`src/rtl/fetch_stage.sv`:
```
// Instruction fetch stage: credit-limited sequential fetch into a small in-order queue feeding decode.
// Optional FETCH_PERF_CNT_EN adds a saturating decode-bubble counter output.

`ifndef AddrWidth
`define AddrWidth 32
`endif
`ifndef InstWidth
`define InstWidth 32
`endif

module fetch_stage #(
    parameter int ADDR = `AddrWidth,
    parameter int INST = `InstWidth,
    parameter int QDEPTH = 4,
    parameter logic [ADDR-1:0] RESET_PC = '0
) (
    input  logic            clk,
    input  logic            reset_,
    output logic            fetch_e_,
    output logic [ADDR-1:0] fetch_pc,
    input  logic            ic_e_,
    input  logic [ADDR-1:0] ic_pc,
    input  logic [INST-1:0] ic_inst,
    input  logic            redirect_e_,
    input  logic [ADDR-1:0] redirect_pc,
    input  logic            dec_stall,
    output logic            dec_e_,
    output logic [ADDR-1:0] dec_pc,
    output logic [INST-1:0] dec_inst
`ifdef FETCH_PERF_CNT_EN
    ,
    output logic [31:0]     perf_bubble_cnt
`endif
);

    localparam int PW = $clog2(QDEPTH);
    localparam int CW = PW + 1;
    // drop can exceed QDEPTH across repeated redirects, so give it headroom
    localparam int DW = CW + 4;
    localparam logic [ADDR-1:0] STEP = ADDR'(INST / 8);
    localparam logic [ADDR-1:0] ALIGN_MASK = ~(ADDR'(INST / 8 - 1));

    logic [ADDR-1:0] pc;
    logic [CW-1:0]   count;
    logic [CW-1:0]   outst;
    logic [DW-1:0]   drop;
    logic [PW-1:0]   wr_ptr;
    logic [PW-1:0]   rd_ptr;
    logic [ADDR-1:0] q_pc   [QDEPTH];
    logic [INST-1:0] q_inst [QDEPTH];

    logic [CW:0] credit;
    logic        redirect;
    logic        resp;
    logic        resp_owed;
    logic        issue;
    logic        push;
    logic        pop;
    logic        q_valid;

    assign redirect  = !redirect_e_;
    assign resp      = !ic_e_;
    assign credit    = (CW+1)'(QDEPTH) - (CW+1)'(count) - (CW+1)'(outst);
    assign issue     = reset_ && !redirect && (credit != '0);
    assign q_valid   = (count != '0);
    // a response with nothing dropped or outstanding is a protocol error and is not owed
    assign resp_owed = resp && ((drop != '0) || (outst != '0));
    assign push      = resp && !redirect && (drop == '0) && (outst != '0);
    assign pop       = q_valid && !dec_stall && !redirect;

    assign fetch_e_  = !issue;
    assign fetch_pc  = pc;
    assign dec_e_    = !q_valid;
    assign dec_pc    = q_valid ? q_pc[rd_ptr]   : '0;
    assign dec_inst  = q_valid ? q_inst[rd_ptr] : '0;

    always_ff @(posedge clk or negedge reset_) begin
        if (!reset_) begin
            pc     <= RESET_PC;
            count  <= '0;
            outst  <= '0;
            drop   <= '0;
            wr_ptr <= '0;
            rd_ptr <= '0;
        end else if (redirect) begin
            pc     <= redirect_pc & ALIGN_MASK;
            count  <= '0;
            wr_ptr <= '0;
            rd_ptr <= '0;
            outst  <= '0;
            drop   <= drop + DW'(outst) - DW'(resp_owed);
        end else begin
            if (issue) begin
                pc <= pc + STEP;
            end
            if (push) begin
                wr_ptr <= wr_ptr + PW'(1);
            end
            if (pop) begin
                rd_ptr <= rd_ptr + PW'(1);
            end
            count <= count + CW'(push) - CW'(pop);
            outst <= outst + CW'(issue) - CW'(push);
            if (resp && (drop != '0)) begin
                drop <= drop - DW'(1);
            end
        end
    end

    always_ff @(posedge clk) begin
        if (push) begin
            q_pc[wr_ptr]   <= ic_pc;
            q_inst[wr_ptr] <= ic_inst;
        end
    end

`ifdef FETCH_PERF_CNT_EN
    always_ff @(posedge clk or negedge reset_) begin
        if (!reset_) begin
            perf_bubble_cnt <= '0;
        end else if (dec_e_ && redirect_e_ && (perf_bubble_cnt != 32'hFFFF_FFFF)) begin
            perf_bubble_cnt <= perf_bubble_cnt + 32'd1;
        end
    end
`endif

endmodule

```
`config.mk`:
```
export PLATFORM = ihp-sg13g2
export DESIGN_NAME = fetch_stage
export DESIGN_NICKNAME = d
export VERILOG_FILES = /design/src/rtl/fetch_stage.sv
export SDC_FILE = /design/constraint.sdc
export NUM_CORES = 1
export LEC_CHECK = 0
export ABC_CLOCK_PERIOD_IN_PS = 2000
export BUFFER_PORTS_ARGS = -buffer_cell sg13g2_buf_2
export CAP_MARGIN = 20
export CORE_ASPECT_RATIO = 0.7
export CORE_MARGIN = 24
export CORE_UTILIZATION = 30
export CTS_BUF_LIST = sg13g2_buf_4
export DETAILED_ROUTE_END_ITERATION = 8
export HOLD_SLACK_MARGIN = 0.08
export MAX_ROUTING_LAYER = Metal4
export PLACE_DENSITY_LB_ADDON = 0.05
export SETUP_SLACK_MARGIN = 0.1
export SYNTH_ARGS = -nofsm -noshare
export SYNTH_HDL_FRONTEND = slang
export SYNTH_SLANG_ARGS = --single-unit
```
`constraint.sdc`:
```
create_clock -name clk -period 2 [get_ports clk]
set_input_delay 0.1 -clock clk [delete_from_list [all_inputs] [get_ports clk]]
set_output_delay 0.1 -clock clk [all_outputs]
set_load 0.1 [all_outputs]
```
==> results of run 1 <==
power by group:
group	internal [mW]	total (mW)	switching, mW
Combinational	0.512	1.20	0.685
Clock	1.24	2.81	1.57
Sequential	8.46	8.61	0.142
Total	10.2	12.6	2.40
logic make-up (layout without fill, tap and decap cells):
kind of cell	count (synthesis)	count (layout)
and+or+nand+nor	274	274
xor gates and xnor gates	12	12
buffers and inverters	120	565
muxes	326	326
DFF	303	303
other	2	259
AOI/OAI and AO/OA	91	91
layout by cell type (no fill, tap or decap), types with 5 or more instances in the layout:
cell type,n
a21o_1,10
a21oi_1,23
a22oi_1,20
and2_1,15
and3_1,14
and4_1,7
buf_1,96
buf_16,19
buf_2,191
buf_4,95
buf_8,6
dfrbpq_1,302
dlygate4sd3_1,99
inv_1,57
mux2_1,262
mux4_1,64
nand2_1,37
nand2b_1,7
nand3_1,27
nand4_1,16
nor2_1,40
nor2b_1,63
nor2b_2,5
nor3_1,10
nor4_1,6
o21ai_1,35
or2_1,6
or3_1,8
tiehi,256
xnor2_1,9
worst max-delay path, stage by stage (launching register included):
cell and delay, ns:
dfrbpq_1 0.26, nor2_1 0.27, a221oi_1 0.18, and2_2 0.18, inv_2 0.11, buf_4 0.20
flip-flops by register name (all words and copies together), names as in the netlist:
register and count:
outst 3, drop 7, wr_ptr 2, count 3, rd_ptr 2, q_pc 128
q_inst 128, fetch_pc 30
routing by layer:
metal   share of wire [%]  wire length (microns)  track usage (%)
Metal5                  0                      0                -
Metal3                 49                  28300             11.2
Metal2                 50                  28800             13.5
Metal4               0.51                    291                0
worst max-delay path by stage:
stage | cells past startpoint | end | start
after floorplan | 5 | dec_inst[0] | rd_ptr[0]$_DFFE_PN0P_
after global placement | 7 | q_pc[0][23]$_DFFE_PP_ | outst[0]$_DFF_PN0_
after detailed placement | 6 | q_pc[0][26]$_DFFE_PP_ | drop[1]$_DFFE_PN0P_
after CTS | 6 | fetch_e_ | outst[2]$_DFF_PN0_
after global routing | 6 | fetch_e_ | outst[0]$_DFF_PN0_
final | 5 | fetch_e_ | outst[0]$_DFF_PN0_
cell type report:
type                            count  area, sq um  area share [%]
Sequential cell                   303        14800            43.2
Multi-Input combinational cell    703        10900            31.7
Timing Repair Buffer              441         5480            16.0
Tie cell                          258         1870            5.45
Clock buffer                       65          943            2.75
Clock inverter                     32          176           0.512
Inverter                           27          149           0.433
Antenna cell                        1         5.44          0.0158
timing repair:
| item | CTS | global route |
|---|---|---|
| pin swaps | 1 | 0 |
| hold buffers | 99 | 0 |
| setup buffers | 3 | 0 |
| hold endpoints to repair | 299 | 0 |
| setup endpoints to repair | 39 | 70 |
| gates resized for setup | 11 | 31 |
==> reports/qor.yml, run 1 <==
worst_setup_path:
  cp.arrival_ns: 1.64
  path_class: "register to output pin"
  startpoint_type: "register"
  rr_endpoint: "drop[5]$_DFFE_PN0P_"
  rrSetupSlack_ns: 0.27
  critPathRequiredTime_ns: 1.90
  reg2reg_depth: 7
  critical_path_peak_fanout: 8
  timing.rr.start: "outst[0]$_DFF_PN0_"
  end_kind: "output pin"
die:
  nWellTaps: 0
  start_util_pct: 30.6
  die_w_microns: 406
  rows: 65
  io_pins: 199
  coreArea_sq_mm: 0.0880
  die_height_microns: 299
  die_area_sq_mm: 0.121
sta:
  grt_setup_unrepaired: "true"
  slew_violations: 0
  setup_violations: 0
  slew_headroom_pct: 82.8
  period_needed_ns: 1.74
  drv_fanout: 0
  fin_ws_ns: 0.259
  setup_tns_ns: 0
  finalHoldViolCount: 0
  tightest_slew_ns: 0.431
  whs_ns: 0.200
  fmax_mhz: 574
  fin_worst_skew_ns: 0.0198
  timing.final.crit_share_pct: 87.1
grt:
  grt.overflow.total: 0
  antenna_found_initial: 1
  grt_pass1_vias: 11600
  grt_pass1_wl_microns: 86000
  grt_usage_pct: 8.47
  grt_max_degree: 9
routing:
  viasPerCell: 5.53
  wl_per_cell_microns: 31.4
  drc_errors: 0
  wirelength_microns: 57400
  firstDrtPassIters: 4
  route.vias.total: 10100
  drt_iter0_markers: 419
  ant_nets: 0
synthesis:
  ys_types: 35
  synth_comb_area_leader: "multiplexers"
  synth_compound_area_share_pct: 3.39
  synth.most_common_cell: "dfrbpq_1"
  synthTopCellsByArea: "dfrbpq_1 55%, mux2_1 18%, mux4_1 9.1%"
  yosysSeqAreaShare_pct: 55.1
  syn-cell-area_sq_mm: 0.0269
  synthMuxAreaShare_pct: 26.7
  synth_commonest_cells: "303 x dfrbpq_1, 262 x mux2_1, 68 x nor2b_1, 64 x mux4_1, 50 x buf_1"
  yosys_warnings: 1
  synthSimpleGateAreaFrac_pct: 9.56
  ys_ff_latch: 303
  syn_inst: 1128
  synth_xor_area_share_pct: 0.646
  synth_top_area_cell: "dfrbpq_1"
  ys.flop_type: "dfrbpq_1"
  synth_top_area_share_pct: 55.1
  postSynthAreaPerCell_sq_um: 23.9
placed_design:
  hpwl_microns: 43000
  place_ws_ns: 0.242
  dpl.cell_count: 1630
  place_area_sq_mm: 0.0314
  routabilityCongestion: 0.619
  portBuffers: 194
run_status:
  status: "completed"
run:
  max_cap_violations: 0
clocking:
  clk_path_buf_depth: 3
  cts_tree: "done"
  htree_levels: 3
  clk_latency_ns: 0.44
  clock-root-buffer: "buf_4"
  cts_sinks: 303
  numCtsBuffers: 65
  clkTransAtPathRegs_ns: 0.05
cells_and_area:
  nets: 1900
  finish.instance_area_sq_mm: 0.0344
  fin_cells: 1830
  fillers: 5390
  syn_to_final_growth_pct: 27.5
  drive_gt1_share_pct: 17.9
  fin_util_pct: 39.1
hold_path:
  min_from: "redirect_pc[17]"
  hp-class: "primary input to register"
  hold_end: "fetch_pc[17]$_DFFE_PN0P_"
  min_path_cells: 4
power:
  total_power_mw: 12.6
  ir_drop_v: 0.00434
  power_leakage_nw: 3560
  pwr_density_cell_mw_per_mm2: 367
Note: power is estimated with default switching activity, not from simulation.
==> run 2: changes to the inputs <==
--- a/config.mk
+++ b/config.mk
@@ -10,7 +10,7 @@
 export CAP_MARGIN = 20
 export CORE_ASPECT_RATIO = 0.7
 export CORE_MARGIN = 24
-export CORE_UTILIZATION = 30
+export CORE_UTILIZATION = 59
 export CTS_BUF_LIST = sg13g2_buf_4
 export DETAILED_ROUTE_END_ITERATION = 8
 export HOLD_SLACK_MARGIN = 0.08
==> reports/qor.yml, run 2 (same netlist as run 1, synthesis figures left out) <==
run_status:
  status: "completed"
die:
  start_util_pct: 60.7
  io_pins: 199
  coreArea_sq_mm: 0.0444
  die_area_sq_mm: 0.0688
  die_height_microns: 227
  nWellTaps: 0
  rows: 46
  die_w_microns: 303
worst_setup_path:
  path_class: "register to output pin"
  timing.rr.start: "outst[0]$_DFF_PN0_"
  end_kind: "output pin"
  startpoint: "outst[0]$_DFF_PN0_"
  critical_path_peak_fanout: 8
  critPathRequiredTime_ns: 1.90
  startpoint_type: "register"
  cp.arrival_ns: 1.71
routing:
  ant_nets: 0
  drc_errors: 0
  wl_per_cell_microns: 27.8
  wl_metal3_microns: 22200
  wl_metal4_microns: 706
  viasPerCell: 5.62
  drt_iter0_markers: 469
  wirelength_microns: 50500
  routed.top_layer: "Metal4"
  firstDrtPassIters: 4
  routedLengthmetal2_microns: 27600
  route.vias.total: 10200
sta:
  tightest_slew_ns: 0.444
  finalHoldViolCount: 0
  slew_headroom_pct: 82.3
  setup_violations: 0
  fin_ws_ns: 0.190
  whs_ns: 0.121
  period_needed_ns: 1.81
  timing.final.crit_share_pct: 90.5
  grt_setup_unrepaired: "true"
  setup_tns_ns: 0
  drv_fanout: 0
  slew_violations: 0
  fmax_mhz: 552
  fin_worst_skew_ns: 0.0198
grt:
  grt_max_degree: 9
  grt_pass1_vias: 11200
  grt.overflow.total: 0
  antenna_found_initial: 0
  grt_pass1_wl_microns: 77900
  grt_usage_pct: 13.1
power:
  comb_power_share_pct: 9.5
  seq_power_share_pct: 68.9
  ir_drop_v: 0.00498
  pwr_density_cell_mw_per_mm2: 371
  pwr-share-clk_pct: 21.6
  swShare_pct: 18.2
  power_leakage_nw: 897
  internal-power_mw: 10.2
  power.switching_mw: 2.28
  total_power_mw: 12.5
cells_and_area:
  final_common_cell: "dfrbpq_1"
  final_cell_mix: "301 x dfrbpq_1, 262 x mux2_1, 256 x tiehi, 205 x buf_2, 100 x buf_1"
  syn_to_final_growth_pct: 25.0
  finish.instance_area_sq_mm: 0.0337
  n_antenna_cell: 0
  nets: 1885
  fin_cells: 1819
  drive_gt1_share_pct: 17.5
  fin_util_pct: 75.8
placed_design:
  portBuffers: 194
  place_ws_ns: 0.219
  place_area_sq_mm: 0.0308
  dpl.cell_count: 1621
  routabilityCongestion: 0.671
  hpwl_microns: 38200
run:
  max_cap_violations: 0
clocking:
  clk_latency_ns: 0.42
  clkTransAtPathRegs_ns: 0.05
  numCtsBuffers: 58
  cts_tree: "done"
  clock-root-buffer: "buf_4"
  cts_sinks: 303
  clk_path_buf_depth: 3
  htree_levels: 3
hold_path:
  hp-class: "primary input to asynchronous set/reset pin"
[run 2: worst max-delay path, cell delays in order (launching register included)]
cell	delay, ns
dfrbpq_1	0.23
buf_2	0.13
nor3_2	0.12
nand3_1	0.12
and3_1	0.17
and2_2	0.14
inv_2	0.09
buf_2	0.17
buf_16	0.12
[run 2: path summary, 6_finish.rpt]
path                            slack [ns]                  endpoint  cells past startpoint
min in group clk                      0.19  fetch_pc[31]$_DFFE_PN0P_                      5
max in group asynchronous             1.30       drop[1]$_DFFE_PN0P_                      4
worst max register to register        0.21  fetch_pc[17]$_DFFE_PN0P_                     10
worst min register to register        0.32     q_pc[1][20]$_DFFE_PP_                      1
worst max-delay path                  0.19                  fetch_e_                      8
worst min-delay path                  0.12  fetch_pc[14]$_DFFE_PN0P_                      2
[run 2: power by group through the flow]
stage               clock network [mW]  registers (mW)  logic (mW)
floorplan                            0            8.88       0.622
global placement                     0            8.72        1.02
detailed placement                   0            8.72        1.03
CTS                               2.73            8.61        1.16
global route                      2.95            8.62        1.27
finish                            2.70            8.61        1.18
[run 2: layer usage]
layer | vias up | track usage [%]
Metal1 | 5461 | -
Metal4 | 0 | 0
Metal2 | 4614 | 23.3
Metal3 | 145 | 15.3
Metal5 | - | -
[run 2: area by class of cell]
type	instances	area, sq um
clock buffers	65	943
clock inverters	30	181
fillers	1786	10700
inverters	27	149
multi-input cells	703	10900
flip-flops and latches	303	14800
tie cells	258	1870
repair buffers	433	4830
[run 2: what timing repair did]
action | in CTS | in global routing
hold buffers | 98 | 0
setup endpoints to repair | 8 | 143
gates resized for setup | 3 | 17
endpoints found under the hold margin | 292 | 0
pin swaps | 2 | 2
setup buffers | 2 | 3
==> run 3: changes to the inputs <==
--- a/config.mk
+++ b/config.mk
@@ -10,13 +10,15 @@
 export CAP_MARGIN = 20
 export CORE_ASPECT_RATIO = 0.7
 export CORE_MARGIN = 24
-export CORE_UTILIZATION = 59
+export CORE_UTILIZATION = 55
 export CTS_BUF_LIST = sg13g2_buf_4
 export DETAILED_ROUTE_END_ITERATION = 8
 export HOLD_SLACK_MARGIN = 0.08
 export MAX_ROUTING_LAYER = Metal4
 export PLACE_DENSITY_LB_ADDON = 0.05
+export RECOVER_POWER = 25
 export SETUP_SLACK_MARGIN = 0.1
+export SLEW_MARGIN = 20
 export SYNTH_ARGS = -nofsm -noshare
 export SYNTH_HDL_FRONTEND = slang
 export SYNTH_SLANG_ARGS = --single-unit
==> reports/qor.yml, run 3 (same netlist as run 1, synthesis figures left out) <==
routing:
  viasPerCell: 5.60
  route.vias.total: 10100
  drc_errors: 0
  wirelength_microns: 50900
  drt_iter0_markers: 431
  wl_per_cell_microns: 28.1
  firstDrtPassIters: 4
  ant_nets: 0
sta:
  grt_setup_unrepaired: "true"
  slew_violations: 0
  slew_headroom_pct: 81.8
  setup_tns_ns: 0
  setup_violations: 0
  finalHoldViolCount: 0
  period_needed_ns: 1.82
  fin_worst_skew_ns: 0.0241
  fmax_mhz: 550
  timing.final.crit_share_pct: 91.0
  whs_ns: 0.237
  tightest_slew_ns: 0.457
  drv_fanout: 0
clocking:
  clock-root-buffer: "buf_4"
  numCtsBuffers: 60
  clk_latency_ns: 0.41
  clk_path_buf_depth: 3
  cts_tree: "done"
  clkTransAtPathRegs_ns: 0.05
  htree_levels: 3
  cts_sinks: 303
die:
  die_w_microns: 313
  die_area_sq_mm: 0.0729
  die_height_microns: 233
  start_util_pct: 56.1
  coreArea_sq_mm: 0.0480
  rows: 48
  io_pins: 199
  nWellTaps: 0
power:
  pwr_density_cell_mw_per_mm2: 371
  total_power_mw: 12.5
  power_leakage_nw: 1120
  ir_drop_v: 0.00494
grt:
  antenna_found_initial: 0
  grt_pass1_vias: 11300
  grt_max_degree: 9
  grt.overflow.total: 0
  grt_usage_pct: 12.6
  grt_pass1_wl_microns: 79300
cells_and_area:
  finish.instance_area_sq_mm: 0.0337
  syn_to_final_growth_pct: 25.0
  nets: 1881
  n_antenna_cell: 0
  fin_util_pct: 70.2
  drive_gt1_share_pct: 16.4
  final_cell_mix: "302 x dfrbpq_1, 262 x mux2_1, 256 x tiehi, 183 x buf_2, 116 x buf_1"
  fillers: 2121
  final_common_cell: "dfrbpq_1"
worst_setup_path:
  critical_path_peak_fanout: 8
  rrSetupSlack_ns: 0.18
  timing.rr.start: "drop[2]$_DFFE_PN0P_"
  cp.arrival_ns: 2.11
  critPathRequiredTime_ns: 2.29
  end_kind: "register"
  reg2reg_depth: 8
  path_class: "register to register"
  rr_endpoint: "q_pc[3][23]$_DFFE_PP_"
  startpoint_type: "register"
placed_design:
  portBuffers: 194
  routabilityCongestion: 0.649
  place_area_sq_mm: 0.0309
  hpwl_microns: 38700
hold_path:
  min_from: "redirect_pc[17]"
  hold_end: "fetch_pc[17]$_DFFE_PN0P_"
  min_path_cells: 4
  hp-class: "primary input to register"
run:
  max_cap_violations: 0
run_status:
  status: "completed"
## run 3: cell types whose count changed in the layout (fill, tap and decap cells not counted), sizes merged
cell  change
buf       -6
inv       -1
## run 3: layout make-up
| cell class | count | area, sq um | area share (%) |
|---|---|---|---|
| flip-flops and latches | 303 | 14800 | 44.1 |
| tie cells | 258 | 1870 | 5.56 |
| clock inverters | 29 | 183 | 0.544 |
| repair buffers | 427 | 4830 | 14.3 |
| inverters | 27 | 149 | 0.442 |
| clock buffers | 65 | 943 | 2.80 |
| multi-input cells | 703 | 10900 | 32.2 |
## run 3: per-stage QoR
step                      worst slack [ns]  std cells
after floorplan                      0.124       1384
after global placement               0.139       1613
after detailed placement             0.113       1613
after CTS                           0.0814       1809
after global routing                0.0459       1812
final                                0.181       1812
## run 3: how the worst max path moves through the flow
stage	startpoint	endpoint	slack (ns)	cells after the start
final	drop[2]$_DFFE_PN0P_	q_pc[3][23]$_DFFE_PP_	0.18	8
after global routing	outst[0]$_DFF_PN0_	fetch_e_	0.05	7
after CTS	outst[2]$_DFF_PN0_	fetch_e_	0.08	7
after detailed placement	drop[2]$_DFFE_PN0P_	q_pc[3][8]$_DFFE_PP_	0.11	7
after global placement	drop[2]$_DFFE_PN0P_	q_pc[3][27]$_DFFE_PP_	0.14	7
after floorplan	rd_ptr[0]$_DFFE_PN0P_	dec_inst[0]	0.12	5
## run 3: power breakdown
group          switching (mW)  internal, mW  total [mW]
registers               0.148          8.46        8.61
clock network            1.47          1.25        2.72
logic                   0.674         0.500        1.17
## run 3: timing repair
action                                 4_1_cts  5_1_grt
setup buffers                                4        3
setup endpoints to repair                   28      145
resized for setup                            3       20
endpoints found under the hold margin      299        0
pin swaps                                    3        3
hold buffers                                98        0
## run 3: critical path: stages, from the launching register on
cell and delay, ns:
dfrbpq_1 0.26, nor4_2 0.23, nand2_1 0.22, nor4_2 0.15
buf_2 0.13, nand3_1 0.14, buf_2 0.18, buf_1 0.21
mux2_1 0.18
## run 3: layer usage
| layer | vias up | global-route usage (%) | wire [microns] |
|---|---|---|---|
| Metal1 | 5447 | - | - |
| Metal2 | 4574 | 21.7 | 27400 |
| Metal3 | 123 | 15.3 | 22800 |
| Metal4 | 0 | 0 | 588 |
| Metal5 | - | - | 0 |
